This run uses the ASAP7 PDK with modified .lib files. The gates' delay, capacitance and power values were changed, so the results differ from those of the original ASAP7. The other PDK files (.lef, .gds, wire RC) are unchanged.

$ cat config.mk
export PLATFORM = asap7
export DESIGN_NAME = pipe_stage_elastic
export DESIGN_NICKNAME = d
export VERILOG_FILES = /design/src/rtl/pipe_pkg.sv /design/src/rtl/stage_reg_n.sv /design/src/rtl/pipe_stage_elastic.sv
export SDC_FILE = /design/constraint.sdc
export NUM_CORES = 1
export LEC_CHECK = 0
export BC_NLDM_LIB_FILES = /design/modified/asap7sc7p5t_AO_RVT_FF_nldm_211120.lib /design/modified/asap7sc7p5t_INVBUF_RVT_FF_nldm_220122.lib /design/modified/asap7sc7p5t_OA_RVT_FF_nldm_211120.lib /design/modified/asap7sc7p5t_SIMPLE_RVT_FF_nldm_211120.lib /design/modified/asap7sc7p5t_SEQ_RVT_FF_nldm_220123.lib
export BUFFER_PORTS_ARGS = -buffer_cell BUFx4_ASAP7_75t_R
export CORE_MARGIN = 2
export CORE_UTILIZATION = 25
export CORNER = BC
export DETAILED_ROUTE_END_ITERATION = 6
export PLACE_DENSITY = 0.4
export RECOVER_POWER = 25
export REMOVE_ABC_BUFFERS = 1
export SLEW_MARGIN = 40
export SYNTH_ARGS = -nofsm -noshare
export SYNTH_HDL_FRONTEND = slang
export SYNTH_SLANG_ARGS = --single-unit
$ cat constraint.sdc
# times in ps, capacitances in fF
create_clock -name clk -period 450 [get_ports clk]
set_input_delay 45 -clock clk [delete_from_list [all_inputs] [get_ports clk]]
set_output_delay 45 -clock clk [all_outputs]
set_load 3 [all_outputs]
$ cat src/rtl/pipe_pkg.sv
// Shared types and constants for the elastic pipeline stage.
package pipe_pkg;

   // Occupancy of the two-entry skid variant.
   typedef enum logic [1:0] {
      ST_EMPTY,
      ST_ONE,
      ST_TWO
   } pipe_state_t;

   localparam int unsigned BUBBLE_CNT_W = 32;

endpackage

$ cat src/rtl/stage_reg_n.sv
// Width-parametrised register with load enable and synchronous clear.
module stage_reg_n #(
   parameter int unsigned W = 8
) (
   input  logic         clk,
   input  logic         reset,
   input  logic         enable,
   input  logic         clear,
   input  logic [W-1:0] d_i,
   output logic [W-1:0] q_o
);

   logic [W-1:0] q_q;

   // Clear (or reset) wins over a load in the same cycle.
   always_ff @(posedge clk) begin
      if (reset || clear) begin
         q_q <= '0;
      end else if (enable) begin
         q_q <= d_i;
      end
   end

   assign q_o = q_q;

endmodule

$ cat src/rtl/pipe_stage_elastic.sv
// Flushable valid/ready pipeline stage with optional 2-entry skid buffer.
// Control payload reads as zero (NOP) whenever no entry is held.
module pipe_stage_elastic
   import pipe_pkg::*;
#(
   parameter int unsigned DATA_W = 64,
   parameter int unsigned CTRL_W = 16,
   parameter bit          SKID   = 1'b1
) (
   input  logic                    clk,
   input  logic                    reset,
   input  logic                    flush,
   input  logic                    in_valid,
   output logic                    in_ready,
   input  logic [DATA_W-1:0]       in_data,
   input  logic [CTRL_W-1:0]       in_ctrl,
   output logic                    out_valid,
   input  logic                    out_ready,
   output logic [DATA_W-1:0]       out_data,
   output logic [CTRL_W-1:0]       out_ctrl,
   output logic [BUBBLE_CNT_W-1:0] bubble_cnt
);

   logic              in_fire;
   logic              out_fire;
   logic              main_load;
   logic              main_sel_skid;
   logic              main_ctrl_clr;
   logic [DATA_W-1:0] main_data_d;
   logic [CTRL_W-1:0] main_ctrl_d;
   logic [DATA_W-1:0] skid_data_q;
   logic [CTRL_W-1:0] skid_ctrl_q;

   assign in_fire  = in_valid & in_ready;
   assign out_fire = out_valid & out_ready;

   // Head refills from the skid entry when draining TWO, otherwise from upstream.
   assign main_data_d = main_sel_skid ? skid_data_q : in_data;
   assign main_ctrl_d = main_sel_skid ? skid_ctrl_q : in_ctrl;

   // Data holds its value when vacated; only reset zeroes it.
   stage_reg_n #(.W(DATA_W)) u_main_data (
      .clk    (clk),
      .reset  (reset),
      .enable (main_load),
      .clear  (1'b0),
      .d_i    (main_data_d),
      .q_o    (out_data)
   );

   // Control is cleared on vacate, so out_ctrl needs no output gating.
   stage_reg_n #(.W(CTRL_W)) u_main_ctrl (
      .clk    (clk),
      .reset  (reset),
      .enable (main_load),
      .clear  (main_ctrl_clr),
      .d_i    (main_ctrl_d),
      .q_o    (out_ctrl)
   );

   if (SKID) begin : g_skid
      pipe_state_t state_q, state_d;
      logic        ready_q;
      logic        skid_load;
      logic        skid_ctrl_clr;

      // Next-state and register-load decode; flush overrides any transfer.
      always_comb begin
         state_d       = state_q;
         main_load     = 1'b0;
         main_sel_skid = 1'b0;
         main_ctrl_clr = 1'b0;
         skid_load     = 1'b0;
         skid_ctrl_clr = 1'b0;
         unique case (state_q)
            ST_EMPTY: begin
               if (in_fire) begin
                  main_load = 1'b1;
                  state_d   = ST_ONE;
               end
            end
            ST_ONE: begin
               if (in_fire && out_fire) begin
                  main_load = 1'b1;
               end else if (in_fire) begin
                  skid_load = 1'b1;
                  state_d   = ST_TWO;
               end else if (out_fire) begin
                  main_ctrl_clr = 1'b1;
                  state_d       = ST_EMPTY;
               end
            end
            ST_TWO: begin
               if (out_fire) begin
                  main_load     = 1'b1;
                  main_sel_skid = 1'b1;
                  skid_ctrl_clr = 1'b1;
                  state_d       = ST_ONE;
               end
            end
            default: state_d = ST_EMPTY;
         endcase
         if (flush) begin
            state_d       = ST_EMPTY;
            main_load     = 1'b0;
            skid_load     = 1'b0;
            main_ctrl_clr = 1'b1;
            skid_ctrl_clr = 1'b1;
         end
      end

      // State plus a dedicated ready flop so in_ready has no path from out_ready.
      always_ff @(posedge clk) begin
         if (reset) begin
            state_q <= ST_EMPTY;
            ready_q <= 1'b1;
         end else begin
            state_q <= state_d;
            ready_q <= (state_d != ST_TWO);
         end
      end

      assign in_ready  = ready_q;
      assign out_valid = (state_q != ST_EMPTY);

      stage_reg_n #(.W(DATA_W)) u_skid_data (
         .clk    (clk),
         .reset  (reset),
         .enable (skid_load),
         .clear  (1'b0),
         .d_i    (in_data),
         .q_o    (skid_data_q)
      );

      stage_reg_n #(.W(CTRL_W)) u_skid_ctrl (
         .clk    (clk),
         .reset  (reset),
         .enable (skid_load),
         .clear  (skid_ctrl_clr),
         .d_i    (in_ctrl),
         .q_o    (skid_ctrl_q)
      );
   end else begin : g_single
      logic valid_q, valid_d;

      // Single-register occupancy; flush overrides any transfer.
      always_comb begin
         valid_d       = valid_q;
         main_load     = 1'b0;
         main_ctrl_clr = 1'b0;
         if (flush) begin
            valid_d       = 1'b0;
            main_ctrl_clr = 1'b1;
         end else if (in_fire) begin
            valid_d   = 1'b1;
            main_load = 1'b1;
         end else if (out_fire) begin
            valid_d       = 1'b0;
            main_ctrl_clr = 1'b1;
         end
      end

      // Valid flag for the single entry.
      always_ff @(posedge clk) begin
         if (reset) begin
            valid_q <= 1'b0;
         end else begin
            valid_q <= valid_d;
         end
      end

      assign in_ready      = out_ready | ~valid_q;
      assign out_valid     = valid_q;
      assign main_sel_skid = 1'b0;
      assign skid_data_q   = '0;
      assign skid_ctrl_q   = '0;
   end

   logic [BUBBLE_CNT_W-1:0] bubble_q, bubble_d;

   // Count empty-output cycles, saturating at all-ones.
   always_comb begin
      bubble_d = bubble_q;
      if (!out_valid && (bubble_q != '1)) begin
         bubble_d = bubble_q + BUBBLE_CNT_W'(1);
      end
   end

   // Bubble counter survives flush; only reset clears it.
   always_ff @(posedge clk) begin
      if (reset) begin
         bubble_q <= '0;
      end else begin
         bubble_q <= bubble_d;
      end
   end

   assign bubble_cnt = bubble_q;

endmodule

$ cat asap7_excerpts/config.mk
# From asap7/config.mk (excerpt)
# The design's config.mk overrides what is set with ?=.
export DONT_USE_CELLS          = *x1p*_ASAP7* *xp*_ASAP7*
export DONT_USE_CELLS          += SDF* ICG*
export PLACE_DENSITY ?= 0.60
export MIN_ROUTING_LAYER       ?= M2
export MIN_CLK_ROUTING_LAYER   ?= M4
export MAX_ROUTING_LAYER       ?= M7
$ cat asap7_excerpts/tech.lef
# From asap7/lef/asap7_tech_1x_201209.lef (excerpt)
LAYER M2
  TYPE ROUTING ;
  DIRECTION HORIZONTAL ;
  WIDTH 0.018 ;
  PITCH 0.045 0.036 ;
END M2
LAYER M3
  TYPE ROUTING ;
  DIRECTION VERTICAL ;
  PITCH 0.036 ;
  WIDTH 0.018 ;
END M3
LAYER M4
  TYPE ROUTING ;
  DIRECTION HORIZONTAL ;
  PITCH 0.048 ;
  WIDTH 0.024 ;
END M4
LAYER M5
  TYPE ROUTING ;
  DIRECTION VERTICAL ;
  PITCH 0.048 ;
  WIDTH 0.024 ;
END M5
LAYER M6
  TYPE ROUTING ;
  DIRECTION HORIZONTAL ;
  PITCH 0.064 ;
  WIDTH 0.032 ;
END M6
LAYER M7
  TYPE ROUTING ;
  DIRECTION VERTICAL ;
  PITCH 0.064 ;
  WIDTH 0.032 ;
  TYPE ROUTING ;
  DIRECTION VERTICAL ;
END M7
# From asap7/lef/asap7sc7p5t_28_R_1x_220121a.lef (excerpt)
SITE asap7sc7p5t
  CLASS CORE ;
  SIZE 0.054 BY 0.270 ;
END asap7sc7p5t
$ cat asap7_excerpts/setRC.tcl
# From asap7/setRC.tcl (excerpt)
# Resistance in kohm and capacitance in fF, per um of wire. Final timing uses extracted values instead.
set_layer_rc -layer M2 -resistance 4.62311E-02 -capacitance 1.84542E-01
set_layer_rc -layer M3 -resistance 3.63251E-02 -capacitance 1.53955E-01
set_layer_rc -layer M4 -resistance 2.03083E-02 -capacitance 1.89434E-01
set_layer_rc -layer M5 -resistance 1.93005E-02 -capacitance 1.71593E-01
set_layer_rc -layer M6 -resistance 1.18619E-02 -capacitance 1.76146E-01
set_layer_rc -layer M7 -resistance 1.25311E-02 -capacitance 1.47030E-01
set_wire_rc -signal -resistance 3.23151E-02 -capacitance 1.73323E-01
set_wire_rc -clock -resistance 5.13971E-02 -capacitance 1.44549E-01
$ cat asap7_excerpts/modified/cells.lib
/* modified .lib: these are not the original PDK's values */
/* An excerpt, not the whole library; the values are the modified ones that the flow read. Cells:
   for some kinds of gate, the type with the most instances after synthesis of the first run. Some
   cells of the worst setup path after synthesis of the first run are included. Delay tables are
   given for some arcs of that path, cut to the rows and columns near its slews and loads. Further
   tables are examples, with their first few index points only. All files have the units and
   conditions of the first. Other cells, attributes and tables are omitted. */
/* /design/modified/asap7sc7p5t_AO_RVT_FF_nldm_211120.lib (modified) */
library (asap7sc7p5t_AO_RVT_FF_nldm_211120) {
  delay_model : table_lookup;
  capacitive_load_unit (1,ff);
  leakage_power_unit : "1pW";
  time_unit : "1ps";
  voltage_unit : "1V";
  nom_voltage : 0.77;
  lu_table_template (delay_template_7x7_x1) {
    variable_1 : input_net_transition;
    variable_2 : total_output_net_capacitance;
  }
  cell (AOI211x1_ASAP7_75t_R) {
    area : 0.17496;
    leakage_power () {
      value : 29.6444;
    }
    pin (Y) {
      direction : output;
      function : "(!A1 * !B * !C) + (!A2 * !B * !C)";
      timing () {
        related_pin : "A1";
        timing_sense : negative_unate;
        timing_type : combinational;
        cell_rise (delay_template_7x7_x1) {
          index_1 ("5, 10");
          index_2 ("0.72, 1.44");
          values ( \
            "12.4184, 15.9729", \
            "13.7738, 17.3447" \
          );
        }
      }
    }
    pin (A1) {
      direction : input;
      capacitance : 0.91577;
    }
    pin (A2) {
      direction : input;
      capacitance : 0.997;
    }
    pin (B) {
      direction : input;
      capacitance : 0.975073;
    }
    pin (C) {
      direction : input;
      capacitance : 1.05968;
    }
  }
}
/* /design/modified/asap7sc7p5t_INVBUF_RVT_FF_nldm_220122.lib (modified) */
library (asap7sc7p5t_INVBUF_RVT_FF_nldm_211120) {
  lu_table_template (delay_template_7x7_x1) {
    variable_1 : input_net_transition;
    variable_2 : total_output_net_capacitance;
  }
  cell (BUFx2_ASAP7_75t_R) {
    area : 0.0729;
    leakage_power () {
      value : 40.0102;
    }
    pin (Y) {
      direction : output;
      function : "A";
    }
    pin (A) {
      direction : input;
      capacitance : 0.663598;
    }
  }
  cell (BUFx4f_ASAP7_75t_R) {
    area : 0.11664;
    pin (Y) {
      direction : output;
      function : "A";
      timing () {
        related_pin : "A";
        timing_sense : positive_unate;
        timing_type : combinational;
        cell_fall (delay_template_7x7_x1) {
          index_1 ("10, 20");
          index_2 ("5.76, 11.52, 23.04");
          values ( \
            "14.5271, 17.8049, 23.8724", \
            "17.1515, 20.4424, 26.4744" \
          );
        }
      }
    }
    pin (A) {
      direction : input;
      capacitance : 1.25344;
    }
  }
  cell (INVx1_ASAP7_75t_R) {
    area : 0.04374;
    leakage_power () {
      value : 23.4837;
    }
    pin (Y) {
      direction : output;
      function : "!A";
      timing () {
        related_pin : "A";
        timing_sense : negative_unate;
        timing_type : combinational;
        cell_rise (delay_template_7x7_x1) {
          index_1 ("5, 10, 20");
          index_2 ("0.72, 1.44");
          values ( \
            "5.14806, 7.10554", \
            "6.61307, 8.77241", \
            "8.68634, 11.5546" \
          );
        }
      }
    }
    pin (A) {
      direction : input;
      capacitance : 0.683716;
    }
  }
}
/* /design/modified/asap7sc7p5t_OA_RVT_FF_nldm_211120.lib (modified) */
library (asap7sc7p5t_OA_RVT_FF_nldm_211120) {
  lu_table_template (delay_template_7x7_x1) {
    variable_1 : input_net_transition;
    variable_2 : total_output_net_capacitance;
  }
  power_lut_template (power_template_7x7_x1) {
    variable_1 : input_transition_time;
    variable_2 : total_output_net_capacitance;
  }
  cell (OA211x2_ASAP7_75t_R) {
    area : 0.11664;
    leakage_power () {
      value : 72.5142;
    }
    pin (Y) {
      direction : output;
      function : "(A1 * B * C) + (A2 * B * C)";
      timing () {
        related_pin : "A2";
        timing_sense : positive_unate;
        timing_type : combinational;
        cell_rise (delay_template_7x7_x1) {
          index_1 ("20, 40, 80");
          index_2 ("1.44, 2.88, 5.76");
          values ( \
            "22.2569, 25.0131, 29.6161", \
            "26.2985, 29.1242, 33.8126", \
            "31.6432, 34.5041, 39.1433" \
          );
        }
      }
      internal_power () {
        related_pin : "C";
        when : "(!A1 * A2 * B)";
        rise_power (power_template_7x7_x1) {
          index_1 ("5, 10, 20");
          index_2 ("1.44, 2.88");
          values ( \
            "0.278152, 0.285423", \
            "0.275572, 0.282598", \
            "0.272371, 0.278306" \
          );
        }
      }
    }
    pin (A1) {
      direction : input;
      capacitance : 0.514108;
    }
    pin (A2) {
      direction : input;
      capacitance : 0.541898;
    }
    pin (B) {
      direction : input;
      capacitance : 0.415166;
    }
    pin (C) {
      direction : input;
      capacitance : 0.424898;
    }
  }
}
/* /design/modified/asap7sc7p5t_SIMPLE_RVT_FF_nldm_211120.lib (modified) */
library (asap7sc7p5t_SIMPLE_RVT_FF_nldm_250407) {
  lu_table_template (delay_template_7x7) {
    variable_1 : input_net_transition;
    variable_2 : total_output_net_capacitance;
  }
  power_lut_template (power_template_7x7) {
    variable_1 : input_transition_time;
    variable_2 : total_output_net_capacitance;
  }
  cell (AND3x1_ASAP7_75t_R) {
    area : 0.08748;
    cell_leakage_power : 42.5583;
    leakage_power () {
      value : 42.5583;
    }
    pin (Y) {
      direction : output;
      function : "(A * B * C)";
      timing () {
        related_pin : "A";
        timing_sense : positive_unate;
        timing_type : combinational;
        cell_rise (delay_template_7x7) {
          index_1 ("5, 10");
          index_2 ("0.72, 1.44, 2.88");
          values ( \
            "14.5913, 16.9628, 21.0122", \
            "15.7546, 18.1128, 22.156" \
          );
        }
      }
    }
    pin (A) {
      direction : input;
      capacitance : 0.744787;
    }
    pin (B) {
      direction : input;
      capacitance : 0.69819;
    }
    pin (C) {
      direction : input;
      capacitance : 0.735775;
    }
  }
  cell (NAND2x1_ASAP7_75t_R) {
    area : 0.08748;
    cell_leakage_power : 54.7671;
    leakage_power () {
      value : 54.7671;
    }
    pin (Y) {
      direction : output;
      function : "(!A) + (!B)";
      timing () {
        related_pin : "B";
        timing_sense : negative_unate;
        timing_type : combinational;
        cell_rise (delay_template_7x7) {
          index_1 ("10, 20, 40");
          index_2 ("1.44, 2.88, 5.76");
          values ( \
            "11.503, 16.1126, 25.0902", \
            "14.8944, 20.0272, 29.0213", \
            "19.7084, 26.4467, 36.9883" \
          );
        }
      }
      internal_power () {
        related_pin : "B";
        rise_power (power_template_7x7) {
          index_1 ("5, 10, 20");
          index_2 ("0.72, 1.44");
          values ( \
            "0.277121, 0.302983", \
            "0.252751, 0.275189", \
            "0.244135, 0.257559" \
          );
        }
      }
    }
    pin (A) {
      direction : input;
      capacitance : 1.28399;
    }
    pin (B) {
      direction : input;
      capacitance : 1.28585;
    }
  }
  cell (NOR2x1_ASAP7_75t_R) {
    area : 0.08748;
    cell_leakage_power : 33.0285;
    leakage_power () {
      value : 33.0285;
    }
    pin (Y) {
      direction : output;
      function : "(!A * !B)";
      timing () {
        related_pin : "A";
        timing_sense : negative_unate;
        timing_type : combinational;
        cell_rise (delay_template_7x7) {
          index_1 ("5, 10, 20");
          index_2 ("0.72, 1.44");
          values ( \
            "10.0221, 12.8124", \
            "11.8222, 14.7016", \
            "14.1415, 17.5745" \
          );
        }
      }
    }
    pin (A) {
      direction : input;
      capacitance : 1.22017;
    }
    pin (B) {
      direction : input;
      capacitance : 1.23669;
    }
  }
  cell (OR4x1_ASAP7_75t_R) {
    area : 0.10206;
    cell_leakage_power : 27.9989;
    leakage_power () {
      value : 27.9989;
    }
    pin (Y) {
      direction : output;
      function : "(A) + (B) + (C) + (D)";
      timing () {
        related_pin : "A";
        timing_sense : positive_unate;
        timing_type : combinational;
        cell_fall (delay_template_7x7) {
          index_1 ("10, 20, 40");
          index_2 ("0.72, 1.44, 2.88");
          values ( \
            "19.3367, 21.7837, 25.7776", \
            "21.6357, 24.0708, 28.0606", \
            "25.7815, 28.3024, 32.364" \
          );
        }
      }
      timing () {
        related_pin : "D";
        timing_sense : positive_unate;
        timing_type : combinational;
        cell_fall (delay_template_7x7) {
          index_1 ("5, 10, 20, 40");
          index_2 ("2.88, 5.76");
          values ( \
            "28.1028, 34.8378", \
            "28.7725, 35.507", \
            "30.0593, 36.7815", \
            "32.1891, 38.9687" \
          );
        }
      }
    }
    pin (A) {
      direction : input;
      capacitance : 0.65693;
    }
    pin (B) {
      direction : input;
      capacitance : 0.613645;
    }
    pin (C) {
      direction : input;
      capacitance : 0.612334;
    }
    pin (D) {
      direction : input;
      capacitance : 0.630443;
    }
  }
}
/* /design/modified/asap7sc7p5t_SEQ_RVT_FF_nldm_220123.lib (modified) */
library (asap7sc7p5t_SEQ_RVT_FF_nldm_220123) {
  lu_table_template (delay_template_7x7) {
    variable_1 : input_net_transition;
    variable_2 : total_output_net_capacitance;
  }
  power_lut_template (passive_power_template_7x1) {
    variable_1 : input_transition_time;
  }
  cell (DFFHQNx1_ASAP7_75t_R) {
    area : 0.2916;
    leakage_power () {
      value : 85.8979;
    }
    pin (QN) {
      direction : output;
      function : "IQN";
      timing () {
        related_pin : "CLK";
        timing_sense : non_unate;
        timing_type : rising_edge;
        cell_fall (delay_template_7x7) {
          index_1 ("5, 10");
          index_2 ("1.44, 2.88, 5.76, 11.52");
          values ( \
            "37.9363, 44.0594, 53.451, 69.1153", \
            "39.5561, 45.6807, 55.0712, 70.7199" \
          );
        }
      }
    }
    pin (CLK) {
      direction : input;
      capacitance : 0.52723;
      internal_power () {
        when : "(!D * !QN)";
        fall_power (passive_power_template_7x1) {
          index_1 ("5, 10, 20");
          values ( \
            "1.43068, 1.41913, 1.40885" \
          );
        }
      }
    }
    pin (D) {
      direction : input;
      capacitance : 0.627563;
    }
    ff (IQN,IQNN) {
      clocked_on : "CLK";
      next_state : "!D";
    }
  }
}
(results with the modified .lib)
Word level (Yosys, flattened, before mapping)

Index checks and enable logic that the tools add are counted.

Output and inout bits: 114
Logic and storage cells: 44
Input bits: 85
Register bits: 195

Add/subtract/negate cells: 1
Bitwise gates (word level): 2
Eq/ne operators: 4
Muxes and demuxes: 23
Reductions and logical operators: 7

Operators with widths:

| cell                                           | count |
|---|---|
| 2-to-1 mux 64 bit                              | 1 |
| adder 32 x 1 -> 32 bit (second input constant) | 1 |
| inequality test 32 bit (second input constant) | 1 |
| 2-to-1 mux 16 bit                              | 1 |
| 2-to-1 mux 1 bit                               | 13 |
| 2-to-1 mux 2 bit                               | 6 |
| one-hot mux 2 bit (3 select lines)             | 1 |
| one-hot mux 1 bit (3 select lines)             | 1 |
| AND 1 bit                                      | 2 |
| == test 2 x 1 -> 1 bit (second input constant) | 1 |
| == test 2 bit (second input constant)          | 1 |
| logical AND 1 bit                              | 2 |
| logical NOT 2 bit                              | 1 |
| logical OR 1 bit                               | 2 |
| inequality test 2 bit (second input constant)  | 1 |
| nonzero test 2 bit                             | 1 |
| logical NOT 1 bit                              | 1 |

Logic depth before layout (Yosys ltp)

Gate-level depths: netlist of the first run.

Word-level depth: 8
Gate-level depth with buffers: 9
Depth with buffers taken out: 6

By module

A second synthesis of the first run with hierarchy kept.

Cells, all modules: 1291
Area, all modules: 150.276 um^2

By module, submodules not included:

| module                                | instances | area an instance (um^2) | sequential area each (um^2) | cells each |
|---|---|---|---|---|
| stage_reg_n at g_skid.u_skid_data ... | 2         | 41.524                  | 18.662                      | 341 |
| pipe_stage_elastic                    | 1         | 46.292                  | 10.206                      | 439 |
| stage_reg_n at g_skid.u_skid_ctrl ... | 2         | 10.468                  | 4.666                       | 85 |

Worst setup path after synthesis of the first run

No wires, ideal clock.

Path kind: flip-flop to flip-flop
From: register bubble_q[22] (netlist: bubble_cnt[22])
To: register bubble_q[3] (netlist: bubble_cnt[3])
Cell stages (with the launch flop): 8
Path slack: 232.1 ps
Period minus slack after synthesis: 217.9 ps
Arrival time: 201.8 ps
Path buffers: 2
Path through: DFFHQNx1 OR4x1 OR4x1 OR4x1 BUFx6f BUFx4f NAND2x1 OA211x2

Cells in the longest elaborated chain, start to end: 2

Ends and longest elaborated chain:

| element                | RTL line                  | source |
|---|---|---|
| from (decl)            | pipe_stage_elastic.sv:179 | `logic [BUBBLE_CNT_W-1:0] bubble_q, bubble_d;` |
| from (signal assigned) | pipe_stage_elastic.sv:194 | `bubble_q <= bubble_d;` |
| inequality test 32 bit | pipe_stage_elastic.sv:184 | `if (!out_valid && (bubble_q != '1)) begin` |
| logical AND 1 bit      | pipe_stage_elastic.sv:184 |  |

No other way between the ends.
A chain may end at the register's enable or synchronous reset.

Worst setup path after layout of the first run

From: register g_skid.state_q[0]
To: register u_main_data.q_q[25] (netlist: u_main_data.q_o[25])

Cells in the longest elaborated chain, start to end: 6
Elaborated cells on any way between the ends: 12
Classes of those cells: 2 x eq/ne; 6 x mux; 1 x bitwise; 3 x reduce/logical

Ends and longest elaborated chain:

| element                            | RTL line                  | source |
|---|---|---|
| from (decl)                        | pipe_stage_elastic.sv:62  | `pipe_state_t state_q, state_d;` |
| from (signal assigned)             | pipe_stage_elastic.sv:118 | `state_q <= state_d;` |
| nonzero test 2 bit                 | pipe_stage_elastic.sv:124 | `assign out_valid = (state_q != ST_EMPTY);` |
| AND 1 bit                          | pipe_stage_elastic.sv:35  | `assign out_fire = out_valid & out_ready;` |
| logical AND 1 bit                  | pipe_stage_elastic.sv:83  | `if (in_fire && out_fire) begin` |
| 2-to-1 mux 1 bit                   | pipe_stage_elastic.sv:83  |  |
| one-hot mux 1 bit (3 select lines) | pipe_stage_elastic.sv:75  | `unique case (state_q)` |
| 2-to-1 mux 1 bit                   | pipe_stage_elastic.sv:103 | `if (flush) begin` |
| to (signal assigned)               | stage_reg_n.sv:20         | `q_q <= d_i;` |
| to (decl)                          | stage_reg_n.sv:13         | `logic [W-1:0] q_q;` |

Several ways; a longest one is shown, not always the timed one.

The excerpt's cells in the synthesized netlist of the first run

Instances and area:

| cell type                     | count | area of all instances (um^2) |
|---|---|---|
| DFFHQNx1                      | 195   | 56.862 |
| NAND2x1                       | 169   | 14.784 |
| OA211x2                       | 166   | 19.362 |
| INVx1                         | 120   | 5.249 |
| AOI211x1                      | 68    | 11.897 |
| BUFx2                         | 67    | 4.884 |
| NOR2x1                        | 29    | 2.537 |
| AND3x1                        | 20    | 1.750 |
| OR4x1                         | 9     | 0.919 |
| BUFx4f                        | 2     | 0.233 |
| types not in the excerpt (23) | 121   | 14.070 |
| total                         | 966   | 132.547 |

Slew, load and delay along the worst setup path after synthesis of the first run

No wires, ideal clock.

Path kind: flip-flop to flip-flop
Launch clock arrival: 0.0 ps

Arc by arc:

| cell type | pins      | edges        | input slew (ps) | fanout | load capacitance (fF) | cell delay (ps) | output arrival (ps) |
|---|---|---|---|---|---|---|---|
| DFFHQNx1  | CLK to QN | rise to fall | 0.0             | 6      | 4.72                  | 48.4            | 48.4 |
| OR4x1     | A to Y    | fall to fall | 35.3            | 2      | 1.28                  | 26.7            | 75.2 |
| OR4x1     | D to Y    | fall to fall | 11.3            | 4      | 4.29                  | 32.2            | 107.4 |
| OR4x1     | A to Y    | fall to fall | 23.3            | 1      | 1.53                  | 25.0            | 132.4 |
| BUFx6f    | A to Y    | fall to fall | 12.1            | 10     | 11.96                 | 16.2            | 148.6 |
| BUFx4f    | A to Y    | fall to fall | 11.8            | 10     | 8.53                  | 16.6            | 165.2 |
| NAND2x1   | B to Y    | fall to rise | 12.1            | 3      | 2.17                  | 14.6            | 179.8 |
| OA211x2   | A2 to Y   | rise to rise | 26.4            | 1      | 0.63                  | 22.0            | 201.8 |

Arrival time: 201.8 ps
Data required time: 433.9 ps
Path slack: 232.1 ps

(results with the modified .lib)
==> results of run 1 <==
## power groups by stage
| stage | combinational [W] | sequential [W] | clock (W) |
|---|---|---|---|
| floorplan | 0.000125 | 0.00140 | 0 |
| global placement | 0.000238 | 0.00140 | 0 |
| detailed placement | 0.000238 | 0.00140 | 0 |
| CTS | 0.000238 | 0.00136 | 0.00103 |
| global route | 0.000249 | 0.00136 | 0.00105 |
| finish | 0.000237 | 0.00136 | 0.00101 |
## worst max-delay path, stage by stage, from the launching register on
cell and delay [ps]:
DFFHQNx1 54, INVx1 16, OR3x4 58, AO21x2 48
BUFx6f 19, BUFx16f 28, AOI211x1 21
## worst min-delay path by stage
stage	startpoint	end	slack, ps
after floorplan	reset	bubble_cnt[14]$_SDFFE_PP0P_	41
after global placement	bubble_cnt[6]$_SDFFE_PP0P_	bubble_cnt[6]$_SDFFE_PP0P_	45
after detailed placement	bubble_cnt[6]$_SDFFE_PP0P_	bubble_cnt[6]$_SDFFE_PP0P_	45
after CTS	out_ready	g_skid.state_q[1]$_SDFF_PP0_	1
after global routing	in_data[5]	g_skid.u_skid_data.q_o[5]$_SDFFE_PP0P_	3
final	in_data[5]	g_skid.u_skid_data.q_o[5]$_SDFFE_PP0P_	8
## metrics by stage
step	power [W]	util [%]	instances	setup TNS [ps]
detailed placement	0.00164	29.3	1264	0
finish	0.00261	30.7	1296	0
CTS	0.00263	30.7	1294	0
floorplan	0.00152	-	885	-38945
global route	0.00266	30.7	1296	0
global placement	0.00164	29.3	1264	0
## state kept, by name, indices dropped and copies added, names as in the netlist
register	count
bubble_cnt	32
u_main_ctrl.q_o	16
g_skid.u_skid_ctrl.q_o	16
u_main_data.q_o	64
in_ready	1
g_skid.state_q	2
g_skid.u_skid_data.q_o	64
## cells in the final DEF, fill, tap and decap left out, types with 9 or more instances in the layout
cell type	netlist	layout
BUFx3	10	11
NOR2x1	29	29
AND3x1	20	20
NAND2x1	169	169
DFFHQNx1	195	195
INVx1	120	119
NOR3x1	10	10
OR4x1	9	9
OA211x2	166	166
AO21x1	32	31
AOI211x1	68	68
BUFx16f	0	17
BUFx4	0	197
## cells by family after synthesis
group / count (synthesis)
AO/OA/AOI/OAI: 286
flip-flops: 195
AND/OR/NAND/NOR: 283
buffers and inverters: 202
## layout make-up
| class | instances | area, µm² |
|---|---|---|
| clock buffer | 24 | 6.44 |
| clock inverter | 6 | 0.539 |
| fill | 2384 | 361 |
| inverter | 121 | 5.32 |
| multi-input combinational | 569 | 64.0 |
| sequential | 195 | 56.9 |
| tap | 168 | 4.90 |
| timing repair buffer | 213 | 21.8 |
## metal layers
layer,vias to the layer above,wire length [µm],track usage [%]
M3,429,1560,10.5
M2,5054,1490,13.0
M7,-,0,0
M1,3642,-,-
M5,0,182,2.55
M6,0,0,0
M4,144,309,3.01
==> out/results.tsv, run 1 <==
stage	metric	value	unit
yosys	synth_cell_type_count	33	
global_routing	grt_max_degree	76	
yosys	yosysWarnings	1	
timing	setup_viol	0	
cts	numCtsBuffers	17	
floorplan	die_area	730	µm²
finish	area_growth	20.7	%
critical_path	crit_path_max_fanout	56	
floorplan	fp.dieH	27.0	µm
timing	drv_slew	0	
power_and_ir_drop	power.internal	0.00221	W
yosys	synth_commonest_cells	DFFHQNx1, NAND2x1, OA211x2	
yosys	synth_fa_ha_area_share	0	%
placement	place.gp.congestion	0.519	
yosys	post_synth_xor_area_fraction	0	%
yosys	syn_avg_cell_area	0.137	µm²
yosys	synth_most_common_cell	DFFHQNx1	
cts	clk_path_buf_depth	2	
floorplan	row_count	84	
cts	cts_resized	0	
route	drt_iter0_markers	177	
power_and_ir_drop	power_density	16300	mW/mm²
yosys	synth_comb_area_leader	compound AO/OA/AOI/OAI gates	
timing	clock.fmax	3090	MHz
critical_path	end_kind	register	
global_routing	grt_pass1_wl	5.27	mm
timing	final_hold_viol_count	0	
finish	antenna_cells	0	
yosys	ys_seq_area_share	42.9	%
yosys	netlist_area	133	µm²
power_and_ir_drop	seq_power_share	52.2	%
placement	dp_slack	133	ps
cts	ctsHoldBuffers	0	
yosys	yosysTopAreaCell	DFFHQNx1	
timing	fin_ws	127	ps
power_and_ir_drop	switching_power	0.000400	W
yosys	ys_async_sr_fraction	0	%
timing	fin_crit_sh	71.8	%
critical_path	cp-startpoint	g_skid.state_q[0]$_SDFF_PP0_	
yosys	yosys-top-cells-area	DFFHQNx1, OA211x2, NAND2x1	
critical_path	worstPathRequired	490	ps
route	antenna_left	0	
critical_path	r2r_start	g_skid.state_q[0]$_SDFF_PP0_	
placement	hpwl	2.39	mm
outcome	status	finished clean	
job	maxCapViolCount	0	
finish	final_nets	1202	
critical_path	crit_type	reg2reg	
power_and_ir_drop	sw_frac_of_total	15.3	%
power_and_ir_drop	combPwrFrac	9.1	%
cts	root_buffer	BUFx8	
timing	post-route-min-period	323	ps
floorplan	ios	199	
route	wl_per_cell	2.73	µm
timing	fin_skew	7.07	ps
placement	place_area	153	µm²
global_routing	overflow	0	
yosys	synthSimpleGateAreaFrac	20.3	%
power_and_ir_drop	pwr-share-clk	38.7	%
yosys	netlist.area_leader.share	42.9	%
cts	cts_setup_buffers	0	
hold_path	holdCritPathClass	in2reg	
route	drc	0	
timing	grt_setup_unrepaired	false	
cts	clock-sinks	195	
cts	cts.clk_slew.worst_paths	11	ps
critical_path	worstReg2RegEnd	u_main_data.q_o[25]$_SDFFE_PP0P_	
power_and_ir_drop	peakVddDrop	4010	µV
timing	worst_pin_slew	241	ps
yosys	syn_inst	966	
critical_path	reg2reg_setup_slack	127	ps
cts	worstSkewPairLatency	61	ps
cts	htreeDepth	4	
floorplan	die_x	27.0	µm
global_routing	grt_usage	5.89	%
critical_path	r2r_cells	6	
hold_path	holdPathStages	2	
yosys	synth_seq_cells	195	
placement	portBuffers	198	
yosys	synth_compound_area_share	28.0	%
timing	relSlewSlack	24.7	%
route	vias_per_cell	7.15	
finish	design_area	160	µm²
floorplan	start_util	25.5	%
route	routed_wl	3.54	mm
floorplan	coreArea	521	µm²
critical_path	worstSetupStartpointType	register	
critical_path	arrival	363	ps
route	drtPass1Iterations	4	
timing	whs	8.19	ps
cts	cts_tree	done	
yosys	synth-main-ff-cell	DFFHQNx1	
route	vias	9269	
critical_path	crit_end	u_main_data.q_o[25]$_SDFFE_PP0P_	
power_and_ir_drop	leakage	55.2	nW
finish	layout-drive-gt1-share	38.9	%
global_routing	grt_pass1_vias	8583	
No activity file was read; power rests on OpenSTA's default activity.
==> inputs of run 2 (changes only) <==
PLACE_DENSITY = 0.42   (was 0.4)
clock period = 280 ps   (was 450 ps; I/O delays follow)
(results with the modified .lib)
==> run 2 against run 1 <==
Net effect:
- first-iteration DRC count shrank 5.6%
- critical endpoint is now u_main_data.q_o[14]$_SDFFE_PP0P_
- clock power grew 56%
- fmax grew 24%
- power grew 61%
- sequential cell count is the same
==> out/results.tsv, run 2 (synthesis results as in run 1) <==
stage	metric	value	unit
route	routed_wl	3.62	mm
route	route.layer.m2.wl	1.59	mm
floorplan	die_x	27.0	µm
timing	fin_crit_sh	93.2	%
critical_path	crit_type	reg2reg	
cts	cts_tree	done	
finish	final_cell_mix	BUFx4, DFFHQNx1, NAND2x1, OA211x2, BUFx2	
critical_path	arrival	302	ps
critical_path	crit_family	compound AO/OA/AOI/OAI gates	
timing	clock.fmax	3830	MHz
global_routing	grt_pass1_vias	9450	
timing	fin_ws	18.9	ps
timing	final_hold_viol_count	0	
power_and_ir_drop	power	0.00422	W
timing	relSlewSlack	39.5	%
floorplan	ios	199	
critical_path	cpPeakStageDelay	54	ps
power_and_ir_drop	leakage	58.7	nW
cts	numCtsBuffers	17	
job	maxCapViolCount	0	
cts	cts_resized	0	
power_and_ir_drop	combPwrFrac	10.5	%
power_and_ir_drop	switching_power	0.000670	W
timing	fin_skew	6.57	ps
floorplan	row_count	84	
floorplan	start_util	25.5	%
critical_path	crit_path_top_delay_cell	DFFHQNx1	
outcome	status	finished clean	
finish	multiInputGateArea	64.0	µm²
power_and_ir_drop	seq_power_share	51.9	%
power_and_ir_drop	power_density	24700	mW/mm²
critical_path	crit_path_max_fanout	46	
route	vias_per_cell	6.89	
cts	htreeDepth	4	
power_and_ir_drop	sw_frac_of_total	15.9	%
finish	layout-drive-gt1-share	45.5	%
timing	worst_pin_slew	194	ps
placement	portBuffers	198	
cts	clk_path_buf_depth	2	
route	routed-wl-m3	1.59	mm
placement	place.gp.congestion	0.534	
floorplan	fp.dieH	27.0	µm
critical_path	worstPathRequired	321	ps
critical_path	end_kind	register	
route	drt_iter0_markers	167	
critical_path	worstSetupStartpointType	register	
global_routing	grt_pass1_wl	5.42	mm
route	drc	0	
cts	worstSkewPairLatency	58	ps
finish	seq_area	56.9	µm²
route	vias	9867	
route	antenna_left	0	
finish	final_nets	1337	
critical_path	crit_buf_inv	2	
timing	grt_setup_unrepaired	false	
cts	clock-sinks	195	
floorplan	die_area	730	µm²
critical_path	path_cells	INVx1 > OR3x4 > AO21x2 > BUFx6f > AOI211x1	
global_routing	grt_max_degree	67	
timing	post-route-min-period	261	ps
cts	cts.clk_slew.worst_paths	11	ps
finish	antenna_cells	0	
placement	hpwl	2.51	mm
finish	mostFrequentLayoutCell	BUFx4	
timing	setup_viol	0	
finish	nFillCells	2397	
timing	whs	3.31	ps
power_and_ir_drop	pwr-share-clk	37.6	%
finish	area_growth	28.7	%
global_routing	grt_usage	5.99	%
placement	dp_slack	42.7	ps
cts	root_buffer	BUFx8	
power_and_ir_drop	peakVddDrop	7340	µV
floorplan	coreArea	521	µm²
route	drtPass1Iterations	3	
power_and_ir_drop	power.internal	0.00355	W
global_routing	overflow	0	
route	wl_per_cell	2.53	µm
hold_path	holdCritPathClass	in2reg	
route	wl_m4	267	µm
timing	drv_slew	0	
==> run 2: cell types whose count changed in the layout (fill, tap and decap cells not counted), sizes merged <==
cell / delta
BUF: +133
CKINVDC: +2
INV: +2
==> run 2: final cells by class <==
class / instances / share of cell area (%)
Clock buffer: 22 / 3.54
Clock inverter: 10 / 0.752
Inverter: 121 / 3.12
Multi-Input combinational cell: 569 / 37.5
Sequential cell: 195 / 33.3
Tap cell: 168 / 2.87
Timing Repair Buffer: 348 / 18.9
==> run 2: worst register-to-register path, stage by stage (launching register included) <==
cell      delay (ps)
DFFHQNx1          54
INVx1             19
OR3x4             21
AO21x2            26
BUFx6f            16
AOI211x1         110
==> run 2: final timing paths <==
| check | start | endpoint | slack (ps) | cells past startpoint |
|---|---|---|---|---|
| setup reg to reg | g_skid.state_q[0]$_SDFF_PP0_ | u_main_data.q_o[14]$_SDFFE_PP0P_ | 19 | 5 |
| setup / recovery | g_skid.state_q[0]$_SDFF_PP0_ | u_main_data.q_o[14]$_SDFFE_PP0P_ | 19 | 5 |
| hold / removal | in_data[40] | g_skid.u_skid_data.q_o[40]$_SDFFE_PP0P_ | 3 | 3 |
| hold reg to reg | bubble_cnt[6]$_SDFFE_PP0P_ | bubble_cnt[6]$_SDFFE_PP0P_ | 44 | 1 |
==> run 2: layer usage <==
metal	global-route usage (%)	vias to the layer above	share of wire (%)
M1	-	3914	-
M2	13.4	5396	44
M3	11.0	423	44
M4	2.81	134	7.4
M5	2.23	0	4.8
M6	0	0	0
M7	0	-	0
==> run 2: through the flow <==
stage          util [%]  instance area, µm²  setup TNS [ps]  instances
2_1_floorplan         -                 126          -66277        885
3_5_place_dp       29.6                 154               0       1277
5_1_grt            32.8                 171               0       1433
6_report           32.8                 171               0       1433
4_1_cts            32.8                 170               0       1431
3_3_place_gp       29.6                 154               0       1277
==> run 2: repair_timing <==
item                      in CTS  in global routing
hold buffers                 122                  2
setup buffers                  0                  0
hold endpoints to repair      85                  2
==> run 2: power groups by stage <==
stage               clock [W]  sequential (W)  combinational [W]
floorplan                   0         0.00225           0.000202
global placement            0         0.00225           0.000388
detailed placement          0         0.00225           0.000387
CTS                   0.00161         0.00219           0.000449
global route          0.00164         0.00219           0.000463
finish                0.00158         0.00219           0.000444
==> inputs of run 3 (changes only) <==
CELL_PAD_IN_SITES_DETAIL_PLACEMENT = 1   (was not set)
CELL_PAD_IN_SITES_GLOBAL_PLACEMENT = 1   (was not set)
PLACE_DENSITY = 0.5   (was 0.42)
(results with the modified .lib)
==> run 3 against run 2 <==
Net effect:
- worst setup slack better by 20 ps
- sequential power hardly changed
- global-route usage is 0.17 points higher
- sequential share of layout area is 0.17 points lower
- die area stayed put
- fmax is 8.3% higher
- first-iteration DRC count is 28% lower
- design area is 0.51% higher
- clock-buffer cell count is 1 lower
- via count is 0.16% higher
- clock skew is 2.4 ps higher
- clock power is 4% higher
- largest cell class unchanged
- highest routed layer unchanged
==> out/results.tsv, run 3 (synthesis results as in run 1) <==
stage	metric	value	unit
critical_path	crit_buf_inv	2	
critical_path	end_kind	register	
timing	clock.fmax	4150	MHz
power_and_ir_drop	leakage	59.0	nW
floorplan	die_x	27.0	µm
cts	clock-sinks	195	
route	drtPass1Iterations	4	
finish	finalNonFillerCells	1440	
cts	cts.clk_slew.worst_paths	11	ps
timing	worst_pin_slew	130	ps
outcome	status	finished clean	
hold_path	hold_start	in_data[25]	
route	wl_per_cell	2.57	µm
critical_path	arrival	282	ps
global_routing	grt_max_degree	77	
floorplan	ios	199	
critical_path	path_cells	INVx1 > OR3x4 > BUFx6f > OA211x2 > AOI211x1	
timing	fin_skew	8.99	ps
placement	place.gp.congestion	0.529	
critical_path	worstPathRequired	321	ps
timing	relSlewSlack	59.3	%
critical_path	r2r_cells	5	
timing	post-route-min-period	241	ps
timing	drv_slew	0	
route	drt_iter0_markers	120	
finish	final_cell_mix	BUFx4, DFFHQNx1, NAND2x1, OA211x2, BUFx2	
cts	cts_setup_buffers	0	
floorplan	die_area	730	µm²
critical_path	reg2reg_setup_slack	39	ps
cts	root_buffer	BUFx8	
finish	area_growth	29.4	%
cts	numCtsBuffers	17	
cts	clk_path_buf_depth	2	
critical_path	r2r_start	g_skid.state_q[0]$_SDFF_PP0_	
critical_path	cpPeakStageDelay	54	ps
cts	htreeDepth	4	
finish	final_nets	1344	
job	maxCapViolCount	0	
floorplan	row_count	84	
critical_path	worstReg2RegEnd	u_main_data.q_o[60]$_SDFFE_PP0P_	
route	antenna_left	0	
placement	portBuffers	198	
critical_path	crit_path_top_delay_cell	DFFHQNx1	
global_routing	overflow	0	
finish	mostFrequentLayoutCell	BUFx4	
placement	dpl.cell_count	1278	
timing	fin_crit_sh	86.1	%
global_routing	grt_pass1_wl	5.60	mm
global_routing	grt_usage	6.16	%
floorplan	start_util	25.5	%
route	drc	0	
route	vias_per_cell	6.86	
critical_path	crit_type	reg2reg	
hold_path	holdCritPathClass	in2reg	
timing	final_hold_viol_count	0	
critical_path	cp-startpoint	g_skid.state_q[0]$_SDFF_PP0_	
placement	hpwl	2.56	mm
power_and_ir_drop	peakVddDrop	7290	µV
finish	layout-drive-gt1-share	45.8	%
critical_path	crit_end	u_main_data.q_o[60]$_SDFFE_PP0P_	
critical_path	cp.depth	5	
route	vias	9883	
floorplan	fp.dieH	27.0	µm
critical_path	crit_path_max_fanout	52	
route	routed_wl	3.70	mm
timing	grt_setup_unrepaired	false	
global_routing	grt_pass1_vias	9761	
finish	antenna_cells	0	
power_and_ir_drop	power	0.00428	W
critical_path	crit_family	compound AO/OA/AOI/OAI gates	
timing	setup_viol	0	
power_and_ir_drop	power_density	25000	mW/mm²
floorplan	coreArea	521	µm²
cts	cts_tree	done	
cts	worstSkewPairLatency	63	ps
critical_path	worstSetupStartpointType	register	
run 3: changes by cell type in the layout (fill, tap and decap cells not counted), sizes merged:
cell     previous run  this run
BUF               370       376
CKINVDC             2         3
run 3: worst register-to-register path, delay by kind of cell (launching register included):
kind	cells	stage delay, ps
compound gates	2	99
flops	1	54
buf+inv	2	36
simple gates	1	36
run 3: what timing repair did:
| action | in CTS | in global routing |
|---|---|---|
| endpoints found under the hold margin | 94 | 3 |
| resized for setup | 0 | 0 |
| hold buffers | 127 | 3 |
| endpoints found under the setup margin | 0 | 0 |
run 3: report_power, final:
group | switching [W] | internal [W] | leakage (nW) | total, W
clock network | 0.000502 | 0.00114 | 3.44 | 0.00164
registers | 0.0000270 | 0.00216 | 18.2 | 0.00219
logic | 0.000161 | 0.000286 | 37.3 | 0.000447
total | 0.000691 | 0.00359 | 59.0 | 0.00428
run 3: worst min path at each step:
stage / endpoint / cells after the start
after floorplan: bubble_cnt[14]$_SDFFE_PP0P_ / 1
after global placement: bubble_cnt[0]$_SDFFE_PP0P_ / 1
after detailed placement: bubble_cnt[0]$_SDFFE_PP0P_ / 1
after CTS: g_skid.u_skid_data.q_o[54]$_SDFFE_PP0P_ / 3
after global routing: g_skid.u_skid_data.q_o[51]$_SDFFE_PP0P_ / 3
final: g_skid.u_skid_data.q_o[25]$_SDFFE_PP0P_ / 3
run 3: layout make-up:
cell class | count | area, µm²
multi-input cells | 569 | 64.0
well taps | 168 | 4.90
fillers | 2820 | 349
inverters | 121 | 5.32
clock buffers | 21 | 6.12
repair buffers | 355 | 32.5
clock inverters | 11 | 1.72
flip-flops and latches | 195 | 56.9
run 3: through the flow:
| stage | hold slack (ps) | setup slack [ps] | util [%] | setup TNS, ps | area, µm² |
|---|---|---|---|---|---|
| 2_1_floorplan | 24.1 | -603 | - | -66277 | 126 |
| 4_1_cts | 0.197 | 43.3 | 32.9 | 0 | 171 |
| 6_report | 4.78 | 39.0 | 32.9 | 0 | 171 |
| 3_3_place_gp | 45.6 | 43.7 | 29.6 | 0 | 154 |
| 5_1_grt | 0.0548 | 35.5 | 32.9 | 0 | 171 |
| 3_5_place_dp | 45.6 | 41.7 | 29.6 | 0 | 154 |
run 3: routing by layer:
| metal | wire length [µm] | GRT usage (%) |
|---|---|---|
| M2 | 1570 | 13.7 |
| M6 | 0 | 0 |
| M7 | 0 | 0 |
| M4 | 302 | 2.87 |
| M5 | 185 | 2.56 |
| M3 | 1640 | 11.2 |
